**config.mk**
```make
export PLATFORM = asap7
export DESIGN_NAME = shift_issue_flat
export DESIGN_NICKNAME = d
export VERILOG_FILES = /design/src/rtl/shift_issue_if.sv /design/src/rtl/shift_issue.sv /design/src/flat_wrapper.sv
export SDC_FILE = /design/constraint.sdc
export NUM_CORES = 1
export LEC_CHECK = 0
export BUFFER_PORTS_ARGS = -buffer_cell BUFx4_ASAP7_75t_R
export CELL_PAD_IN_SITES_DETAIL_PLACEMENT = 0
export CELL_PAD_IN_SITES_GLOBAL_PLACEMENT = 1
export CORE_MARGIN = 1
export CORE_UTILIZATION = 42
export CORNER = WC
export DETAILED_ROUTE_END_ITERATION = 16
export PLACE_DENSITY = 0.87
export SLEW_MARGIN = 20
export SYNTH_ARGS = -nofsm -noshare
export SYNTH_HDL_FRONTEND = slang
export SYNTH_SLANG_ARGS = --single-unit
```
**constraint.sdc**
```tcl
# times in ps, capacitances in fF
create_clock -name Clk -period 720 [get_ports Clk]
set_input_delay 144 -clock Clk [delete_from_list [all_inputs] [get_ports Clk]]
set_output_delay 144 -clock Clk [all_outputs]
set_load 1 [all_outputs]
```
**src/rtl/shift_issue_if.sv**
```systemverilog
// Dispatch, register-file, shift-unit and writeback signals of the shift issue stage.
// slave: the issue stage itself; master: the surrounding core.
interface shift_issue_if;
  logic        InstrValid;
  logic        InstrReady;
  logic [31:0] Instr;
  logic        InstrIsC;
  logic [3:0]  RfAddr;
  logic [31:0] RfData;
  logic [31:0] ShWord;
  logic [4:0]  ShShamt;
  logic        ShSignExtend;
  logic        ShShiftRight;
  logic [31:0] ShResult;
  logic        WbValid;
  logic        WbReady;
  logic [3:0]  WbRd;
  logic [31:0] WbData;
  logic        WbWrite;
  logic        WbIllegal;

  modport slave (
    input  InstrValid, Instr, InstrIsC, RfData, ShResult, WbReady,
    output InstrReady, RfAddr, ShWord, ShShamt, ShSignExtend, ShShiftRight,
           WbValid, WbRd, WbData, WbWrite, WbIllegal
  );

  modport master (
    output InstrValid, Instr, InstrIsC, RfData, ShResult, WbReady,
    input  InstrReady, RfAddr, ShWord, ShShamt, ShSignExtend, ShShiftRight,
           WbValid, WbRd, WbData, WbWrite, WbIllegal
  );
endinterface

```
**src/rtl/shift_issue.sv**
```systemverilog
// Multi-cycle RV32E shift issue stage: decode, operand fetch, shift, writeback handoff.
// Define SHIFT_ISSUE_COMPRESSED_EN to decode C.SLLI/C.SRLI/C.SRAI.
module shift_issue (
  input  logic           Clk,
  input  logic           Reset,
  shift_issue_if.slave   bus
);
  typedef enum logic [2:0] {IDLE, READ_A, CAP_A, CAP_B, EXEC, RESP} state_e;

  state_e      state_q, state_d;
  logic [3:0]  rs1_q, rs1_d, rs2_q, rs2_d;
  logic        is_imm_q, is_imm_d, right_q, right_d, arith_q, arith_d;
  logic [4:0]  shamt_q, shamt_d;
  logic [31:0] opa_q, opa_d;
  logic [3:0]  wb_rd_q, wb_rd_d;
  logic [31:0] wb_data_q, wb_data_d;
  logic        wb_write_q, wb_write_d, wb_illegal_q, wb_illegal_d;

  logic [6:0]  dec_f7;
  logic [2:0]  dec_f3;
  logic [4:0]  dec_rd, dec_rs1, dec_rs2, dec_shamt;
  logic        dec_imm, dec_right, dec_arith, dec_legal;

  always_comb begin
    dec_f7    = bus.Instr[31:25];
    dec_f3    = bus.Instr[14:12];
    dec_rd    = bus.Instr[11:7];
    dec_rs1   = bus.Instr[19:15];
    dec_rs2   = bus.Instr[24:20];
    dec_shamt = bus.Instr[24:20];
    dec_imm   = (bus.Instr[6:0] == 7'b0010011);
    dec_right = dec_f3[2];
    dec_arith = dec_f7[5];
    // imm[5] lives in funct7[0], so the funct7 match also rejects shamt >= 32
    dec_legal = (dec_imm || bus.Instr[6:0] == 7'b0110011) &&
                ((dec_f3 == 3'b001 && dec_f7 == 7'b0000000) ||
                 (dec_f3 == 3'b101 && (dec_f7 == 7'b0000000 || dec_f7 == 7'b0100000))) &&
                !dec_rd[4] && !dec_rs1[4] && (dec_imm || !dec_rs2[4]);
    if (bus.InstrIsC) begin
`ifdef SHIFT_ISSUE_COMPRESSED_EN
      dec_imm   = 1'b1;
      dec_shamt = bus.Instr[6:2];
      dec_rs2   = 5'd0;
      if (bus.Instr[1:0] == 2'b10 && bus.Instr[15:13] == 3'b000) begin
        dec_rd    = bus.Instr[11:7];
        dec_right = 1'b0;
        dec_arith = 1'b0;
        dec_legal = !bus.Instr[12] && !bus.Instr[11];
      end else if (bus.Instr[1:0] == 2'b01 && bus.Instr[15:13] == 3'b100 && !bus.Instr[11]) begin
        dec_rd    = {2'b01, bus.Instr[9:7]};
        dec_right = 1'b1;
        dec_arith = bus.Instr[10];
        dec_legal = !bus.Instr[12];
      end else begin
        dec_legal = 1'b0;
      end
      dec_rs1 = dec_rd;
`else
      dec_legal = 1'b0;
`endif
    end
  end

  always_comb begin
    state_d      = state_q;
    rs1_d        = rs1_q;
    rs2_d        = rs2_q;
    is_imm_d     = is_imm_q;
    right_d      = right_q;
    arith_d      = arith_q;
    shamt_d      = shamt_q;
    opa_d        = opa_q;
    wb_rd_d      = wb_rd_q;
    wb_data_d    = wb_data_q;
    wb_write_d   = wb_write_q;
    wb_illegal_d = wb_illegal_q;
    case (state_q)
      IDLE: if (bus.InstrValid) begin
        rs1_d        = dec_rs1[3:0];
        rs2_d        = dec_rs2[3:0];
        is_imm_d     = dec_imm;
        right_d      = dec_right;
        arith_d      = dec_arith;
        shamt_d      = dec_imm ? dec_shamt : 5'd0;
        opa_d        = '0;
        wb_rd_d      = dec_legal ? dec_rd[3:0] : 4'd0;
        wb_write_d   = dec_legal && (dec_rd != 5'd0);
        wb_illegal_d = !dec_legal;
        wb_data_d    = '0;
        state_d      = dec_legal ? READ_A : RESP;
      end
      READ_A: state_d = CAP_A;
      CAP_A: begin
        opa_d   = (rs1_q == 4'd0) ? 32'd0 : bus.RfData;
        state_d = is_imm_q ? EXEC : CAP_B;
      end
      CAP_B: begin
        shamt_d = (rs2_q == 4'd0) ? 5'd0 : bus.RfData[4:0];
        state_d = EXEC;
      end
      EXEC: begin
        // the shift unit's result is not trusted at zero shift amount
        wb_data_d = (shamt_q == 5'd0) ? opa_q : bus.ShResult;
        state_d   = RESP;
      end
      RESP: if (bus.WbReady) state_d = IDLE;
      default: state_d = IDLE;
    endcase
  end

  always_comb begin
    bus.InstrReady   = (state_q == IDLE) && !Reset;
    bus.RfAddr       = (state_q == READ_A) ? rs1_q :
                       (state_q == CAP_A && !is_imm_q) ? rs2_q : 4'd0;
    bus.ShWord       = (state_q == EXEC) ? opa_q : 32'd0;
    bus.ShShamt      = (state_q == EXEC) ? shamt_q : 5'd0;
    bus.ShShiftRight = (state_q == EXEC) && right_q;
    bus.ShSignExtend = (state_q == EXEC) && arith_q;
    bus.WbValid      = (state_q == RESP);
    bus.WbRd         = wb_rd_q;
    bus.WbData       = wb_data_q;
    bus.WbWrite      = wb_write_q;
    bus.WbIllegal    = wb_illegal_q;
  end

  always_ff @(posedge Clk) begin
    if (Reset) begin
      state_q      <= IDLE;
      rs1_q        <= '0;
      rs2_q        <= '0;
      is_imm_q     <= 1'b0;
      right_q      <= 1'b0;
      arith_q      <= 1'b0;
      shamt_q      <= '0;
      opa_q        <= '0;
      wb_rd_q      <= '0;
      wb_data_q    <= '0;
      wb_write_q   <= 1'b0;
      wb_illegal_q <= 1'b0;
    end else begin
      state_q      <= state_d;
      rs1_q        <= rs1_d;
      rs2_q        <= rs2_d;
      is_imm_q     <= is_imm_d;
      right_q      <= right_d;
      arith_q      <= arith_d;
      shamt_q      <= shamt_d;
      opa_q        <= opa_d;
      wb_rd_q      <= wb_rd_d;
      wb_data_q    <= wb_data_d;
      wb_write_q   <= wb_write_d;
      wb_illegal_q <= wb_illegal_d;
    end
  end
endmodule

```
**src/flat_wrapper.sv**
```systemverilog
// flat-port wrapper written by rule: the top's interface ports become plain ports
module shift_issue_flat 
  (Clk, Reset, bus_InstrValid, bus_Instr, bus_InstrIsC, bus_RfData, bus_ShResult, bus_WbReady, bus_InstrReady, bus_RfAddr, bus_ShWord, bus_ShShamt, bus_ShSignExtend, bus_ShShiftRight, bus_WbValid, bus_WbRd, bus_WbData, bus_WbWrite, bus_WbIllegal);
  shift_issue_if bus_i ();
  input  logic Clk;
  input  logic Reset;
  input wire logic [$bits(bus_i.InstrValid)-1:0] bus_InstrValid;
  input wire logic [$bits(bus_i.Instr)-1:0] bus_Instr;
  input wire logic [$bits(bus_i.InstrIsC)-1:0] bus_InstrIsC;
  input wire logic [$bits(bus_i.RfData)-1:0] bus_RfData;
  input wire logic [$bits(bus_i.ShResult)-1:0] bus_ShResult;
  input wire logic [$bits(bus_i.WbReady)-1:0] bus_WbReady;
  output wire logic [$bits(bus_i.InstrReady)-1:0] bus_InstrReady;
  output wire logic [$bits(bus_i.RfAddr)-1:0] bus_RfAddr;
  output wire logic [$bits(bus_i.ShWord)-1:0] bus_ShWord;
  output wire logic [$bits(bus_i.ShShamt)-1:0] bus_ShShamt;
  output wire logic [$bits(bus_i.ShSignExtend)-1:0] bus_ShSignExtend;
  output wire logic [$bits(bus_i.ShShiftRight)-1:0] bus_ShShiftRight;
  output wire logic [$bits(bus_i.WbValid)-1:0] bus_WbValid;
  output wire logic [$bits(bus_i.WbRd)-1:0] bus_WbRd;
  output wire logic [$bits(bus_i.WbData)-1:0] bus_WbData;
  output wire logic [$bits(bus_i.WbWrite)-1:0] bus_WbWrite;
  output wire logic [$bits(bus_i.WbIllegal)-1:0] bus_WbIllegal;
  assign bus_i.InstrValid = bus_InstrValid;
  assign bus_i.Instr = bus_Instr;
  assign bus_i.InstrIsC = bus_InstrIsC;
  assign bus_i.RfData = bus_RfData;
  assign bus_i.ShResult = bus_ShResult;
  assign bus_i.WbReady = bus_WbReady;
  assign bus_InstrReady = bus_i.InstrReady;
  assign bus_RfAddr = bus_i.RfAddr;
  assign bus_ShWord = bus_i.ShWord;
  assign bus_ShShamt = bus_i.ShShamt;
  assign bus_ShSignExtend = bus_i.ShSignExtend;
  assign bus_ShShiftRight = bus_i.ShShiftRight;
  assign bus_WbValid = bus_i.WbValid;
  assign bus_WbRd = bus_i.WbRd;
  assign bus_WbData = bus_i.WbData;
  assign bus_WbWrite = bus_i.WbWrite;
  assign bus_WbIllegal = bus_i.WbIllegal;
  shift_issue u_core (.Clk(Clk), .Reset(Reset), .bus(bus_i));
endmodule
```
**asap7_excerpts/config.mk**
```make
# From asap7/config.mk (excerpt)
# The design's config.mk overrides what is set with ?=.
export DONT_USE_CELLS          = *x1p*_ASAP7* *xp*_ASAP7*
export DONT_USE_CELLS          += SDF* ICG*
export MIN_ROUTING_LAYER       ?= M2
export MIN_CLK_ROUTING_LAYER   ?= M4
export MAX_ROUTING_LAYER       ?= M7
```
**asap7_excerpts/tech.lef**
```lef
# From asap7/lef/asap7_tech_1x_201209.lef (excerpt)
LAYER M1
  TYPE ROUTING ;
  DIRECTION VERTICAL ;
  PITCH 0.036 ;
  WIDTH 0.018 ;
END M1
LAYER M2
  TYPE ROUTING ;
  DIRECTION HORIZONTAL ;
  WIDTH 0.018 ;
  PITCH 0.045 0.036 ;
END M2
LAYER M3
  TYPE ROUTING ;
  DIRECTION VERTICAL ;
  PITCH 0.036 ;
  WIDTH 0.018 ;
END M3
LAYER M4
  TYPE ROUTING ;
  DIRECTION HORIZONTAL ;
  PITCH 0.048 ;
  WIDTH 0.024 ;
END M4
LAYER M5
  TYPE ROUTING ;
  DIRECTION VERTICAL ;
  PITCH 0.048 ;
  WIDTH 0.024 ;
END M5
LAYER M6
  TYPE ROUTING ;
  DIRECTION HORIZONTAL ;
  PITCH 0.064 ;
  WIDTH 0.032 ;
END M6
LAYER M7
  TYPE ROUTING ;
  DIRECTION VERTICAL ;
  PITCH 0.064 ;
  WIDTH 0.032 ;
  TYPE ROUTING ;
  DIRECTION VERTICAL ;
END M7
# From asap7/lef/asap7sc7p5t_28_R_1x_220121a.lef (excerpt)
SITE asap7sc7p5t
  CLASS CORE ;
  SIZE 0.054 BY 0.270 ;
END asap7sc7p5t
```
**asap7_excerpts/setRC.tcl**
```tcl
# From asap7/setRC.tcl (excerpt)
# kohm/um and fF/um, for estimates until the routed wires are extracted.
set_layer_rc -layer M2 -resistance 4.62311E-02 -capacitance 1.84542E-01
set_layer_rc -layer M3 -resistance 3.63251E-02 -capacitance 1.53955E-01
set_layer_rc -layer M4 -resistance 2.03083E-02 -capacitance 1.89434E-01
set_layer_rc -layer M5 -resistance 1.93005E-02 -capacitance 1.71593E-01
set_layer_rc -layer M6 -resistance 1.18619E-02 -capacitance 1.76146E-01
set_layer_rc -layer M7 -resistance 1.25311E-02 -capacitance 1.47030E-01
set_wire_rc -signal -resistance 3.23151E-02 -capacitance 1.73323E-01
set_wire_rc -clock -resistance 5.13971E-02 -capacitance 1.44549E-01
```
**asap7_excerpts/cells.lib**
```liberty
/* Excerpt of the cell library that the flow read, with its values unchanged. Cells: for some kinds
   of gate, the type with the most total area after synthesis (run 1). Some cells of the worst setup
   path after synthesis (run 1) are included. Some of that path's arcs have their delay table, in
   full. All files have the units and conditions of the first. Other cells, attributes and tables
   are omitted. */
/* asap7/lib/NLDM/asap7sc7p5t_AO_RVT_SS_nldm_211120.lib.gz */
library (asap7sc7p5t_AO_RVT_SS_nldm_211120) {
  delay_model : table_lookup;
  capacitive_load_unit (1,ff);
  leakage_power_unit : "1pW";
  time_unit : "1ps";
  voltage_unit : "1V";
  nom_temperature : 100;
  nom_voltage : 0.63;
  operating_conditions (PVT_0P63V_100C) {
    process : 1;
    temperature : 100;
    voltage : 0.63;
  }
  cell (AO22x1_ASAP7_75t_R) {
    area : 0.13122;
    leakage_power () {
      value : 1510.12;
    }
    pin (Y) {
      direction : output;
      function : "(A1 * A2) + (B1 * B2)";
      max_capacitance : 46.08;
    }
    pin (A1) {
      direction : input;
      capacitance : 0.347415;
    }
    pin (A2) {
      direction : input;
      capacitance : 0.380679;
    }
    pin (B1) {
      direction : input;
      capacitance : 0.36981;
    }
    pin (B2) {
      direction : input;
      capacitance : 0.395381;
    }
  }
}
/* asap7/lib/NLDM/asap7sc7p5t_INVBUF_RVT_SS_nldm_220122.lib.gz */
library (asap7sc7p5t_INVBUF_RVT_SS_nldm_211120) {
  lu_table_template (delay_template_7x7_x1) {
    variable_1 : input_net_transition;
    variable_2 : total_output_net_capacitance;
  }
  cell (BUFx6f_ASAP7_75t_R) {
    area : 0.1458;
    pin (Y) {
      direction : output;
      function : "A";
      max_capacitance : 184.32;
      timing () {
        related_pin : "A";
        timing_sense : positive_unate;
        timing_type : combinational;
        cell_fall (delay_template_7x7_x1) {
          index_1 ("5, 10, 20, 40, 80, 160, 320");
          index_2 ("2.88, 5.76, 11.52, 23.04, 46.08, 92.16, 184.32");
          values ( \
            "23.4347, 26.8166, 32.4494, 42.4492, 61.4884, 99.0754, 174.014", \
            "25.3251, 28.6431, 34.2268, 44.2316, 63.2571, 100.827, 175.808", \
            "28.8082, 32.1925, 37.8381, 47.8333, 66.8814, 104.484, 179.415", \
            "35.6888, 39.0962, 44.7122, 54.6717, 73.7153, 111.175, 186.126", \
            "45.8207, 49.4843, 55.4354, 65.6246, 84.6795, 122.125, 197.015", \
            "59.1864, 63.2342, 69.599, 80.1976, 99.4632, 136.81, 211.456", \
            "76.2117, 80.7925, 87.8708, 99.0524, 118.571, 156.154, 230.7" \
          );
        }
      }
    }
    pin (A) {
      direction : input;
      capacitance : 1.11924;
    }
  }
}
/* asap7/lib/NLDM/asap7sc7p5t_OA_RVT_SS_nldm_211120.lib.gz */
library (asap7sc7p5t_OA_RVT_SS_nldm_211120) {
  cell (OAI22x1_ASAP7_75t_R) {
    area : 0.1458;
    leakage_power () {
      value : 2409.13;
    }
    pin (Y) {
      direction : output;
      function : "(!A1 * !A2) + (!B1 * !B2)";
      max_capacitance : 46.08;
    }
    pin (A1) {
      direction : input;
      capacitance : 0.986373;
    }
    pin (A2) {
      direction : input;
      capacitance : 1.12479;
    }
    pin (B1) {
      direction : input;
      capacitance : 0.900174;
    }
    pin (B2) {
      direction : input;
      capacitance : 1.03847;
    }
  }
}
/* asap7/lib/NLDM/asap7sc7p5t_SEQ_RVT_SS_nldm_220123.lib */
library (asap7sc7p5t_SEQ_RVT_SS_nldm_220123) {
  cell (DFFHQNx1_ASAP7_75t_R) {
    area : 0.2916;
    leakage_power () {
      value : 3148.24;
    }
    pin (QN) {
      direction : output;
      function : "IQN";
      max_capacitance : 46.08;
    }
    pin (CLK) {
      direction : input;
      capacitance : 0.446638;
    }
    pin (D) {
      direction : input;
      capacitance : 0.524726;
    }
    ff (IQN,IQNN) {
      clocked_on : "CLK";
      next_state : "!D";
    }
  }
}
/* asap7/lib/NLDM/asap7sc7p5t_SIMPLE_RVT_SS_nldm_211120.lib.gz */
library (asap7sc7p5t_SIMPLE_RVT_SS_nldm_211120) {
  lu_table_template (delay_template_7x7_x1) {
    variable_1 : input_net_transition;
    variable_2 : total_output_net_capacitance;
  }
  cell (AND2x2_ASAP7_75t_R) {
    area : 0.08748;
    leakage_power () {
      value : 2258.46;
    }
    pin (Y) {
      direction : output;
      function : "(A * B)";
      max_capacitance : 92.16;
    }
    pin (A) {
      direction : input;
      capacitance : 0.447496;
    }
    pin (B) {
      direction : input;
      capacitance : 0.490388;
    }
  }
  cell (NAND2x1_ASAP7_75t_R) {
    area : 0.08748;
    pin (Y) {
      direction : output;
      function : "(!A) + (!B)";
      max_capacitance : 46.08;
      timing () {
        related_pin : "A";
        timing_sense : negative_unate;
        timing_type : combinational;
        cell_rise (delay_template_7x7_x1) {
          index_1 ("5, 10, 20, 40, 80, 160, 320");
          index_2 ("0.72, 1.44, 2.88, 5.76, 11.52, 23.04, 46.08");
          values ( \
            "15.0962, 19.883, 29.2549, 47.7918, 84.6969, 158.391, 305.688", \
            "16.7544, 21.5823, 30.9931, 49.4975, 86.3887, 160.096, 307.408", \
            "20.3222, 25.1208, 34.5319, 53.1347, 90.0094, 163.691, 310.89", \
            "27.0473, 32.5429, 42.1174, 60.3528, 97.3364, 171.251, 318.23", \
            "36.5192, 44.0199, 56.3233, 75.6876, 112.783, 186.234, 333.076", \
            "49.6106, 59.9014, 76.6312, 102.907, 143.096, 216.843, 363.528", \
            "67.8863, 81.7722, 104.887, 140.586, 195.538, 278.349, 425.004" \
          );
        }
      }
    }
    pin (A) {
      direction : input;
      capacitance : 0.924899;
    }
    pin (B) {
      direction : input;
      capacitance : 0.924444;
    }
  }
  cell (NOR2x1_ASAP7_75t_R) {
    area : 0.08748;
    pin (Y) {
      direction : output;
      function : "(!A * !B)";
      max_capacitance : 46.08;
      timing () {
        related_pin : "B";
        timing_sense : negative_unate;
        timing_type : combinational;
        cell_fall (delay_template_7x7_x1) {
          index_1 ("5, 10, 20, 40, 80, 160, 320");
          index_2 ("0.72, 1.44, 2.88, 5.76, 11.52, 23.04, 46.08");
          values ( \
            "10.1934, 13.9223, 20.9734, 34.9962, 62.8774, 118.555, 229.875", \
            "11.8605, 15.5936, 22.746, 36.7519, 64.6009, 120.45, 231.687", \
            "15.4593, 19.281, 26.4083, 40.5106, 68.3756, 124.102, 235.211", \
            "20.5977, 25.8017, 33.9297, 48.0459, 75.9674, 131.651, 242.712", \
            "27.8939, 35.2207, 46.3748, 63.4005, 91.3216, 146.939, 257.706", \
            "38.4387, 48.4326, 64.1508, 87.6635, 122.453, 178.686, 287.481", \
            "53.7454, 67.3051, 89.0294, 120.683, 169.392, 239.551, 352.34" \
          );
        }
      }
    }
    pin (A) {
      direction : input;
      capacitance : 0.940205;
    }
    pin (B) {
      direction : input;
      capacitance : 0.955654;
    }
  }
}
```
---- Word level (Yosys, flattened, before mapping) ----
Cells that the tools add are included.
word-level totals
  bits in registers ....................... 89
  input port bits ......................... 101
  output and inout bits ................... 83
  logic and storage cells ................. 79
cells by class
  equal/unequal tests ..................... 12
  mux-type cells .......................... 20
  reduce and logical (&&, ||, !) cells .... 35
operators with widths
  cell                                           count
  two-way mux 32 bit                             4
  case mux 32 bit (2 select lines)               2
  two-way mux 5 bit                              4
  case mux 3 bit (6 select lines)                1
  == test 7 x 6 -> 1 bit, second input constant  2
  two-way mux 3 bit                              4
  two-way mux 4 bit                              3
  logical AND 1 bit                              11
  case mux 5 bit (2 select lines)                1
  AND reduction 2 bit                            5
  == test 3 bit, second input constant           3
  logical NOT 4 bit                              2
  == test 7 x 5 -> 1 bit, second input constant  1
  logical NOT 7 bit                              1
  == test 3 x 1 -> 1 bit, second input constant  2
  == test 3 x 2 -> 1 bit, second input constant  2
  logical NOT 1 bit                              6
  nonzero test 2 bit                             3
  logical NOT 5 bit                              1
  nonzero test 5 bit                             1
  logical OR 1 bit                               4
  != test 2 bit, second input constant           2
  logical NOT 3 bit                              1
  two-way mux 1 bit                              1

---- Depth between registers and ports, before layout ----
Gate-level depths: netlist (run 1).
  depth in word-level cells ............... 12
  depth in mapped cells ................... 6
  depth with buffers taken out ............ 4

---- Worst setup path after synthesis (run 1) ----
OpenSTA, ideal clock, no wires.
  path kind ............................... reg-to-output
  from .................................... register u_core.state_q[0]
  to ...................................... output bus_ShWord[21]
  data arrival time ....................... 303.5 ps
  data required time ...................... 576.0 ps
  path slack .............................. 272.5 ps
  stages on the path, launching flop included .. 7
  buffers on the path ..................... 3
  path through ............................ DFFHQNx1 > BUFx6f > NAND2x1 > OR2x2 > BUFx3 > BUFx4f > NOR2x1
between the ends
  word-level cells in the longest chain between the ends .. 2
RTL lines
  what                      RTL line            source
  start: declaration        shift_issue.sv:10   state_e state_q, state_d;
  start signal: assignment  shift_issue.sv:141  state_q <= state_d;
  == test 3 bit             shift_issue.sv:115  bus.ShWord = (state_q == EXEC) ? opa_q : 32'd0;
  two-way mux 32 bit        shift_issue.sv:115
  end: declaration          flat_wrapper.sv:15  output wire logic [$bits(bus_i.ShWord)-1:0] bus_ShWord;
No other way between the ends.

---- Worst setup path in the final report (run 1) ----
  from .................................... register u_core.state_q[0]
  to ...................................... output bus_ShWord[14]
The elaborated chain is that of the path after synthesis.

---- The excerpt's cells in the synthesized netlist (run 1) ----
cells by type
  library cell                   count  total area (um^2)
  DFFHQNx1                       89     25.952
  AND2x2                         65     5.686
  OAI22x1                        37     5.395
  AO22x1                         32     4.199
  NOR2x1                         47     4.112
  NAND2x1                        20     1.750
  BUFx6f                         4      0.583
  types not in the excerpt (24)  234    19.071
  all cells                      528    66.747

---- Slew, load and delay along the worst setup path after synthesis (run 1) ----
OpenSTA, ideal clock, no wires.
launch
  path kind ............................... reg-to-output
  clock arrival at the launching flip-flop .. 0.0 ps
arc by arc
  library cell  timing arc  transitions   input slew (ps)  fanout  load capacitance (fF)  arc delay (ps)
  DFFHQNx1      CLK -> QN   rise -> fall  0.0              2       1.62                   77.1
  BUFx6f        A -> Y      fall -> fall  42.0             10      6.99                   40.8
  NAND2x1       A -> Y      fall -> rise  19.7             4       1.88                   27.9
  OR2x2         B -> Y      rise -> rise  37.9             4       1.98                   39.1
  BUFx3         A -> Y      rise -> rise  21.2             10      9.55                   46.3
  BUFx4f        A -> Y      rise -> rise  51.0             10      9.56                   49.7
  NOR2x1        B -> Y      rise -> fall  40.3             1       1.00                   22.7
end of the path
  data arrival time ....................... 303.5 ps
  data required time ...................... 576.0 ps
  path slack .............................. 272.5 ps

==> impl_metrics.csv, run 1 <==
group,metric,value,unit
global_route,grt_util_m2,20.1,%
die,ios,184,
sta,period_share,94.8,%
placement,dp.cells,764,
global_route,grt_use_m3,17.0,%
worst_setup_path,end_kind,"primary output",
final_layout,regArea,26.0,um2
clock_tree,path_clk_slew,38,ps
die,coreArea,156,um2
sta,rsz0062_at_grt,"false",
global_route,grt_max_degree,37,
synthesis,synth.yosys.seq_area_share,38.9,%
pwr,ir_drop,1240,uV
sta,max_slew_margin,38.7,%
worst_setup_path,worstSetupStartpointType,"register",
hold_path,hp-class,"register to register",
synthesis,synth_top_area_share,38.9,%
global_route,grt.total_usage,9.24,%
global_route,grt_pass1_wl,2500,um
die,chipHeight,14.6,um
route,first_iter_violations,106,
hold_path,hp-start,"u_core.bus.WbData[24]",
final_layout,layout_common_cells,"192 x BUFx4, 89 x DFFHQNx1, 88 x INVx1",
synthesis,synthTopCellsByArea,"DFFHQNx1 39%, AND2x2 8.5%, OAI22x1 8.1%",
clock_tree,cts_sinks,89,
placement,gp_congestion,0.578,
sta,fin_setup_tns,0,ps
worst_setup_path,r2r_start,"u_core.state_q[2]",
die,start_util,42.9,%
synthesis,synth.net_count,629,
global_route,grt_use_m4,4.45,%
clock_tree,postCtsSetupBuffers,0,
synthesis,syn-mean-instance-area,0.126,um2
worst_setup_path,reg2regPathDepth,5,
sta,drv_slew,0,
route,wl_per_cell,2.07,um
die,die_width,14.6,um
worst_setup_path,path_class,"register to primary output",
outcome,status,"completed",
clock_tree,cts_buffer_depth,2,
pwr,p_leak,1320,nW
synthesis,ys_seq_elements,89,
route,drc,0,
clock_tree,h-tree-depth,3,
synthesis,netlist_instances,528,
synthesis,async_reset_ff_share,0,%
clock_tree,cts_hold_buf,0,
sta,finalSetupViolations,0,
sta,worst_pin_slew,196,ps
synthesis,synth_warnings,1,
sta,period_minus_slack,682,ps
synthesis,ys_types,31,
sta,hold_viol_final,0,
die,dieArea,213,um2
synthesis,ys.flop_type,"DFFHQNx1",
clock_tree,cts_root_buffer,"BUFx4",
worst_setup_path,cp_data_arrival_time,538,ps
worst_setup_path,cp_max_fo,15,
final_layout,layout.nets,784,
final_layout,layout-drive-gt1-share,43.3,%
final_layout,multi_input_area,32.9,um2
worst_setup_path,cp.required,576,ps
route,wl,1620,um
sta,worst_clock_skew,6.12,ps
route,avgViaCountPerCell,6.72,
synthesis,yosysTopAreaCell,"DFFHQNx1",
final_layout,layout.cells.non_filler,780,
global_route,grt-ovfl-total,0,
final_layout,final_common_cell,"BUFx4",
clock_tree,clock_latency,94,ps
hold_path,whs_path_depth,1,
placement,port_buffers,183,
final_layout,n_antenna_cell,0,
die,rows,46,
global_route,grt_pass1_vias,5051,
global_route,grt-busiest-layer,"M2",
clock_tree,cts_tree,"done",
worst_setup_path,critPathLaunch,"u_core.state_q[0]",
synthesis,syn_area,66.7,um2
clock_tree,cts_resized,0,
clock_tree,cts-buffers-inserted,9,
final_layout,area_growth,30.3,%
pwr,power_density,3820,nW/um2
route,postRouteAntennaNets,0,
route,num_vias,5239,
route,dr.pass1.iters,2,
final_layout,fill_cells,835,
pwr,finalPower,0.332,mW
sta,max_freq,1470,MHz
placement,post-dp-hpwl,1280,um
run,drv_cap,0,
synthesized netlist by cell type, types with 6 or more instances:
master	count
NOR2x1	47
BUFx3	8
OA211x2	8
AND2x2	65
AOI21x1	35
INVx1	89
BUFx2	34
AND3x1	6
NAND2x1	20
AO22x1	32
OR5x1	7
DFFHQNx1	89
OAI22x1	37
metal layers:
metal  vias to the layer above  wire length, um
M7                           -                0
M6                           0                0
M5                           0               91
M4                          88              187
M3                         367              697
M2                        2732              639
M1                        2052                -
through the flow:
step           worst slack, ps  util, %  hold WS (ps)  cell area, um2
2_1_floorplan              272        -          74.4            66.7
3_3_place_gp               158     54.6          76.2            84.9
3_5_place_dp               145     54.6          76.7            84.9
4_1_cts                   34.4     55.9          76.6            86.9
5_1_grt                   11.6     55.9          78.1            86.9
6_report                  37.6     55.9          76.1            86.9
power by group:
group | internal [mW] | switching, mW | total, mW
Sequential | 0.131 | 0.0111 | 0.142
Clock | 0.0401 | 0.0369 | 0.0770
Combinational | 0.0478 | 0.0640 | 0.113
Total | 0.219 | 0.112 | 0.332
sequential cells by signal, indices dropped and copies added, names as in the netlist:
name,flops
u_core.bus.WbRd,4
u_core.rs2_q,4
u_core.is_imm_q,1
u_core.bus.WbData,32
u_core.bus.WbWrite,1
u_core.shamt_q,5
u_core.right_q,1
u_core.bus.WbIllegal,1
u_core.arith_q,1
u_core.state_q,3
u_core.rs1_q,4
u_core.opa_q,32
cell type report:
type	count	area share, %
Clock buffer	16	2.31
Timing Repair Buffer	192	22.4
Inverter	89	4.49
Multi-Input combinational cell	302	37.9
Tap cell	92	3.09
Sequential cell	89	29.9
worst paths after layout:
check / end / slack, ps
worst max-delay path: bus_ShWord[14] / 38
worst min register to register: u_core.bus.WbData[24] / 76
worst min-delay path: u_core.bus.WbData[24] / 76
worst max register to register: u_core.opa_q[16] / 242
kinds of logic after synthesis:
| family | synth area share (%) |
|---|---|
| AND/OR/NAND/NOR | 23.6 |
| buffers and inverters | 11.8 |
| AO/OA/AOI/OAI | 25.7 |
| flip-flops | 38.9 |
critical path, stage by stage, from the launching register on:
cell	delay, ps
DFFHQNx1	136
NAND2x1	58
OR2x2	72
BUFx2	93
NOR2x1	34
BUFx4	47
(Power assumes the default switching activity.)
==> inputs of run 2 (changes only) <==
MAX_ROUTING_LAYER = M5   (was not set)
==> impl_metrics.csv, run 2 (synthesis results as in run 1) <==
group,metric,value,unit
outcome,status,"completed",
placement,gp_congestion,0.625,
clock_tree,clock_latency,94,ps
sta,worst_clock_skew,6.85,ps
worst_setup_path,path_class,"register to primary output",
sta,postLayoutSetupSlackWorst,31.9,ps
route,postRouteAntennaNets,0,
clock_tree,path_clk_slew,40,ps
clock_tree,cts_sinks,89,
placement,dp.cells,764,
sta,finalSetupViolations,0,
clock_tree,cts_root_buffer,"BUFx4",
die,start_util,42.9,%
pwr,finalPower,0.319,mW
clock_tree,cts_buffer_depth,2,
global_route,grt_max_degree,37,
placement,dp_slack,143,ps
sta,whs,75.9,ps
clock_tree,h-tree-depth,3,
worst_setup_path,worstSetupStartpointType,"register",
route,num_vias,5138,
clock_tree,postCtsSetupBuffers,0,
die,rows,46,
final_layout,final_common_cell,"BUFx4",
route,drc,0,
pwr,p_leak,1310,nW
die,chipHeight,14.6,um
sta,max_slew_margin,40.8,%
final_layout,final_area,86.4,um2
worst_setup_path,cp_max_fo,15,
die,die_width,14.6,um
global_route,grt.total_usage,12.1,%
final_layout,utilization,55.5,%
sta,drv_slew,0,
die,dieArea,213,um2
placement,placed_cell_area,84.9,um2
route,dr.pass1.iters,4,
run,drv_cap,0,
sta,rsz0062_at_grt,"false",
final_layout,layout.cells.non_filler,778,
final_layout,fill_cells,851,
route,first_iter_violations,113,
die,coreArea,156,um2
placement,post-dp-hpwl,1280,um
sta,fin_setup_tns,0,ps
final_layout,n_antenna_cell,0,
route,wl,1620,um
sta,max_freq,1450,MHz
worst_setup_path,cp_data_arrival_time,544,ps
pwr,ir_drop,1260,uV
worst_setup_path,cp.required,576,ps
clock_tree,cts_hold_buf,0,
clock_tree,cts_resized,0,
final_layout,layout-drive-gt1-share,43.1,%
final_layout,layout_common_cells,"192 x BUFx4, 89 x DFFHQNx1, 88 x INVx1",
sta,hold_viol_final,0,
sta,worst_pin_slew,189,ps
route,wl_per_cell,2.09,um
pwr,power_density,3690,nW/um2
global_route,grt_pass1_vias,5002,
clock_tree,cts_tree,"done",
global_route,grt-ovfl-total,0,
die,ios,184,
sta,period_share,95.6,%
clock_tree,cts-buffers-inserted,9,
final_layout,layout.nets,784,
route,avgViaCountPerCell,6.60,
sta,period_minus_slack,688,ps
worst_setup_path,end_kind,"primary output",
hold_path,hp-class,"register to register",
global_route,grt_pass1_wl,2520,um
placement,port_buffers,183,
final_layout,area_growth,29.5,%
-- run 2: cell types whose count changed in the layout (fill, tap and decap cells not counted), sizes merged --
cell and delta:
INV +2, BUF -4
-- run 2: metal layers --
| layer | wire (um) | GRT usage (%) | part of all wire [%] | up-vias |
|---|---|---|---|---|
| M1 | - | - | - | 2050 |
| M2 | 626 | 20.7 | 39 | 2649 |
| M3 | 706 | 16.8 | 43 | 350 |
| M4 | 193 | 4.11 | 12 | 89 |
| M5 | 95 | 4.21 | 5.9 | 0 |
| M6 | 0 | - | 0 | 0 |
| M7 | 0 | - | 0 | - |
-- run 2: worst paths after layout --
path                                              to  depth (start not counted)  slack (ps)            startpoint
worst max-delay path                  bus_ShWord[21]                          5          32     u_core.state_q[0]
worst min register to register  u_core.bus.WbData[4]                          1          76  u_core.bus.WbData[4]
worst min-delay path            u_core.bus.WbData[4]                          1          76  u_core.bus.WbData[4]
worst max register to register      u_core.opa_q[16]                          5         242     u_core.state_q[2]
-- run 2: worst max-delay path, stage by stage (launching register included) --
cell	delay [ps]
DFFHQNx1	136
NAND2x1	59
OR2x2	72
BUFx2	93
NOR2x1	36
BUFx4	48
-- run 2: power by group --
group	internal, mW	leakage (nW)	switching [mW]	total, mW
logic	0.0478	1060	0.0640	0.113
clock network	0.0270	25.0	0.0368	0.0639
registers	0.131	227	0.0111	0.142
-- run 2: final cells by class --
type,count,area (um2),share of cell area [%]
tap,92,2.68,3.10
multi-input combinational,302,32.9,38.1
inverter,89,3.91,4.52
timing repair buffer,192,19.5,22.5
clock inverter,2,0.146,0.169
clock buffer,12,1.36,1.57
sequential,89,26.0,30.0
==> inputs of run 3 (changes only) <==
GPL_TIMING_DRIVEN = 0   (was not set)
PLACE_DENSITY = not set   (was 0.87)
PLACE_DENSITY_LB_ADDON = 0.3   (was not set)
==> impl_metrics.csv, run 3 (synthesis results as in run 1) <==
group,metric,value,unit
clock_tree,cts_resized,0,
worst_setup_path,cp.required,576,ps
route,wl_m4,145,um
clock_tree,postCtsSetupBuffers,0,
pwr,power_density,3830,nW/um2
worst_setup_path,critPathLaunch,"u_core.state_q[0]",
sta,postLayoutSetupSlackWorst,91.9,ps
placement,dp_slack,168,ps
pwr,p_leak,1380,nW
pwr,power.switching,0.118,mW
pwr,p_seq_share,39.9,%
route,dr.pass1.iters,4,
route,num_vias,5265,
worst_setup_path,cp_data_arrival_time,484,ps
outcome,status,"completed",
pwr,swShare,34.1,%
worst_setup_path,reg2regPathDepth,6,
final_layout,area_growth,34.9,%
route,avgViaCountPerCell,6.43,
final_layout,regArea,26.0,um2
route,m2_length,656,um
clock_tree,clock_latency,94,ps
die,rows,46,
die,chipHeight,14.6,um
global_route,grt_max_degree,15,
clock_tree,cts_tree,"done",
pwr,finalPower,0.345,mW
die,coreArea,156,um2
global_route,grt-ovfl-total,0,
worst_setup_path,crit_end,"bus_ShWord[28]",
sta,whs,76.0,ps
route,wl,1610,um
run,drv_cap,0,
hold_path,hp-class,"register to register",
route,first_iter_violations,51,
die,dieArea,213,um2
sta,worst_clock_skew,6.36,ps
pwr,p_comb_share,38.2,%
route,postRouteAntennaNets,0,
clock_tree,cts_hold_buf,0,
clock_tree,cts-buffers-inserted,9,
placement,dp.cells,803,
sta,worst_pin_slew,91.1,ps
sta,period_share,87.2,%
final_layout,multi_input_area,32.9,um2
worst_setup_path,slowest_stage,"DFFHQNx1",
die,die_width,14.6,um
placement,gp_congestion,0.604,
pwr,power_frac_clock,21.9,%
worst_setup_path,cp_cell_sequence,"BUFx6f, NAND2x1, OR2x2, BUFx3, BUFx4f, NOR2x1, BUFx4",
clock_tree,cts_root_buffer,"BUFx4",
final_layout,utilization,57.9,%
sta,period_minus_slack,628,ps
final_layout,layout.cells.non_filler,819,
clock_tree,h-tree-depth,3,
worst_setup_path,r2r_end,"u_core.opa_q[19]",
die,start_util,42.9,%
worst_setup_path,worstSetupStartpointType,"register",
die,ios,184,
final_layout,n_antenna_cell,0,
worst_setup_path,path_class,"register to primary output",
worst_setup_path,slowest_delay,94,ps
clock_tree,cts_buffer_depth,2,
placement,placed_cell_area,88.1,um2
pwr,ir_drop,1330,uV
placement,port_buffers,183,
final_layout,final_area,90.0,um2
worst_setup_path,reg2reg_slack,349,ps
global_route,grt_pass1_wl,2570,um
worst_setup_path,cp_max_fo,10,
sta,max_slew_margin,71.5,%
route,drc,0,
final_layout,final_common_cell,"BUFx4",
final_layout,layout-drive-gt1-share,46.2,%
sta,fin_setup_tns,0,ps
final_layout,fill_cells,886,
sta,hold_viol_final,0,
global_route,grt_pass1_vias,5211,
placement,post-dp-hpwl,1300,um
global_route,grt.total_usage,12.3,%
sta,finalSetupViolations,0,
sta,rsz0062_at_grt,"false",
final_layout,layout_common_cells,"192 x BUFx4, 89 x INVx1, 89 x DFFHQNx1",
route,wl_per_cell,1.97,um
worst_setup_path,end_kind,"primary output",
worst_setup_path,r2r_start,"u_core.state_q[2]",
route,dr_wl_m3,714,um
sta,max_freq,1590,MHz
pwr,intPower,0.226,mW
clock_tree,cts_sinks,89,
clock_tree,path_clk_slew,40,ps
sta,drv_slew,0,
final_layout,layout.nets,823,
[run 3: cell count changes in the layout (fill, tap and decap cells not counted), moves of 2 or more]
| cell | previous run | this run |
|---|---|---|
| BUFx3 | 2 | 8 |
| BUFx6f | 1 | 4 |
| BUFx2 | 5 | 34 |
| BUFx4f | 2 | 4 |
| BUFx10 | 1 | 3 |
[run 3: worst min-delay path by stage]
| stage | to | slack (ps) | cells past startpoint | startpoint |
|---|---|---|---|---|
| after detailed placement | u_core.bus.WbData[7] | 77 | 1 | u_core.bus.WbData[7] |
| after global placement | u_core.bus.WbData[28] | 76 | 1 | u_core.bus.WbData[28] |
| after CTS | u_core.bus.WbData[7] | 76 | 1 | u_core.bus.WbData[7] |
| final | u_core.bus.WbData[6] | 76 | 1 | u_core.bus.WbData[6] |
| after floorplan | u_core.bus.WbData[0] | 74 | 1 | u_core.bus.WbData[0] |
| after global routing | u_core.bus.WbData[7] | 77 | 1 | u_core.bus.WbData[7] |
[run 3: metal layers]
metal | part of all wire, % | up-vias | global-route usage [%]
M7 | 0 | - | -
M6 | 0 | 0 | -
M5 | 5.8 | 0 | 4.07
M4 | 9.0 | 97 | 3.55
M3 | 44 | 301 | 17.8
M2 | 41 | 2737 | 21.1
M1 | - | 2130 | -
[run 3: worst max-delay path, delay by kind of cell (launching register included)]
| family | cells | cell delay (ps) |
|---|---|---|
| buf+inv | 4 | 190 |
| simple gates | 3 | 99 |
| flops | 1 | 94 |
[run 3: area by class of cell]
type | count | area share, %
Inverter | 89 | 4.32
Sequential cell | 89 | 28.8
Buffer | 48 | 4.44
Clock buffer | 14 | 1.96
Clock inverter | 2 | 0.194
Timing Repair Buffer | 183 | 20.7
Multi-Input combinational cell | 302 | 36.5
Tap cell | 92 | 2.98
[run 3: power by group through the flow]
| stage | Combinational (mW) | Clock (mW) | Sequential [mW] |
|---|---|---|---|
| after floorplan | 0.0996 | 0 | 0.142 |
| after global placement | 0.131 | 0 | 0.143 |
| after detailed placement | 0.132 | 0 | 0.143 |
| after CTS | 0.133 | 0.0770 | 0.138 |
| after global routing | 0.139 | 0.0804 | 0.138 |
| final | 0.132 | 0.0757 | 0.138 |
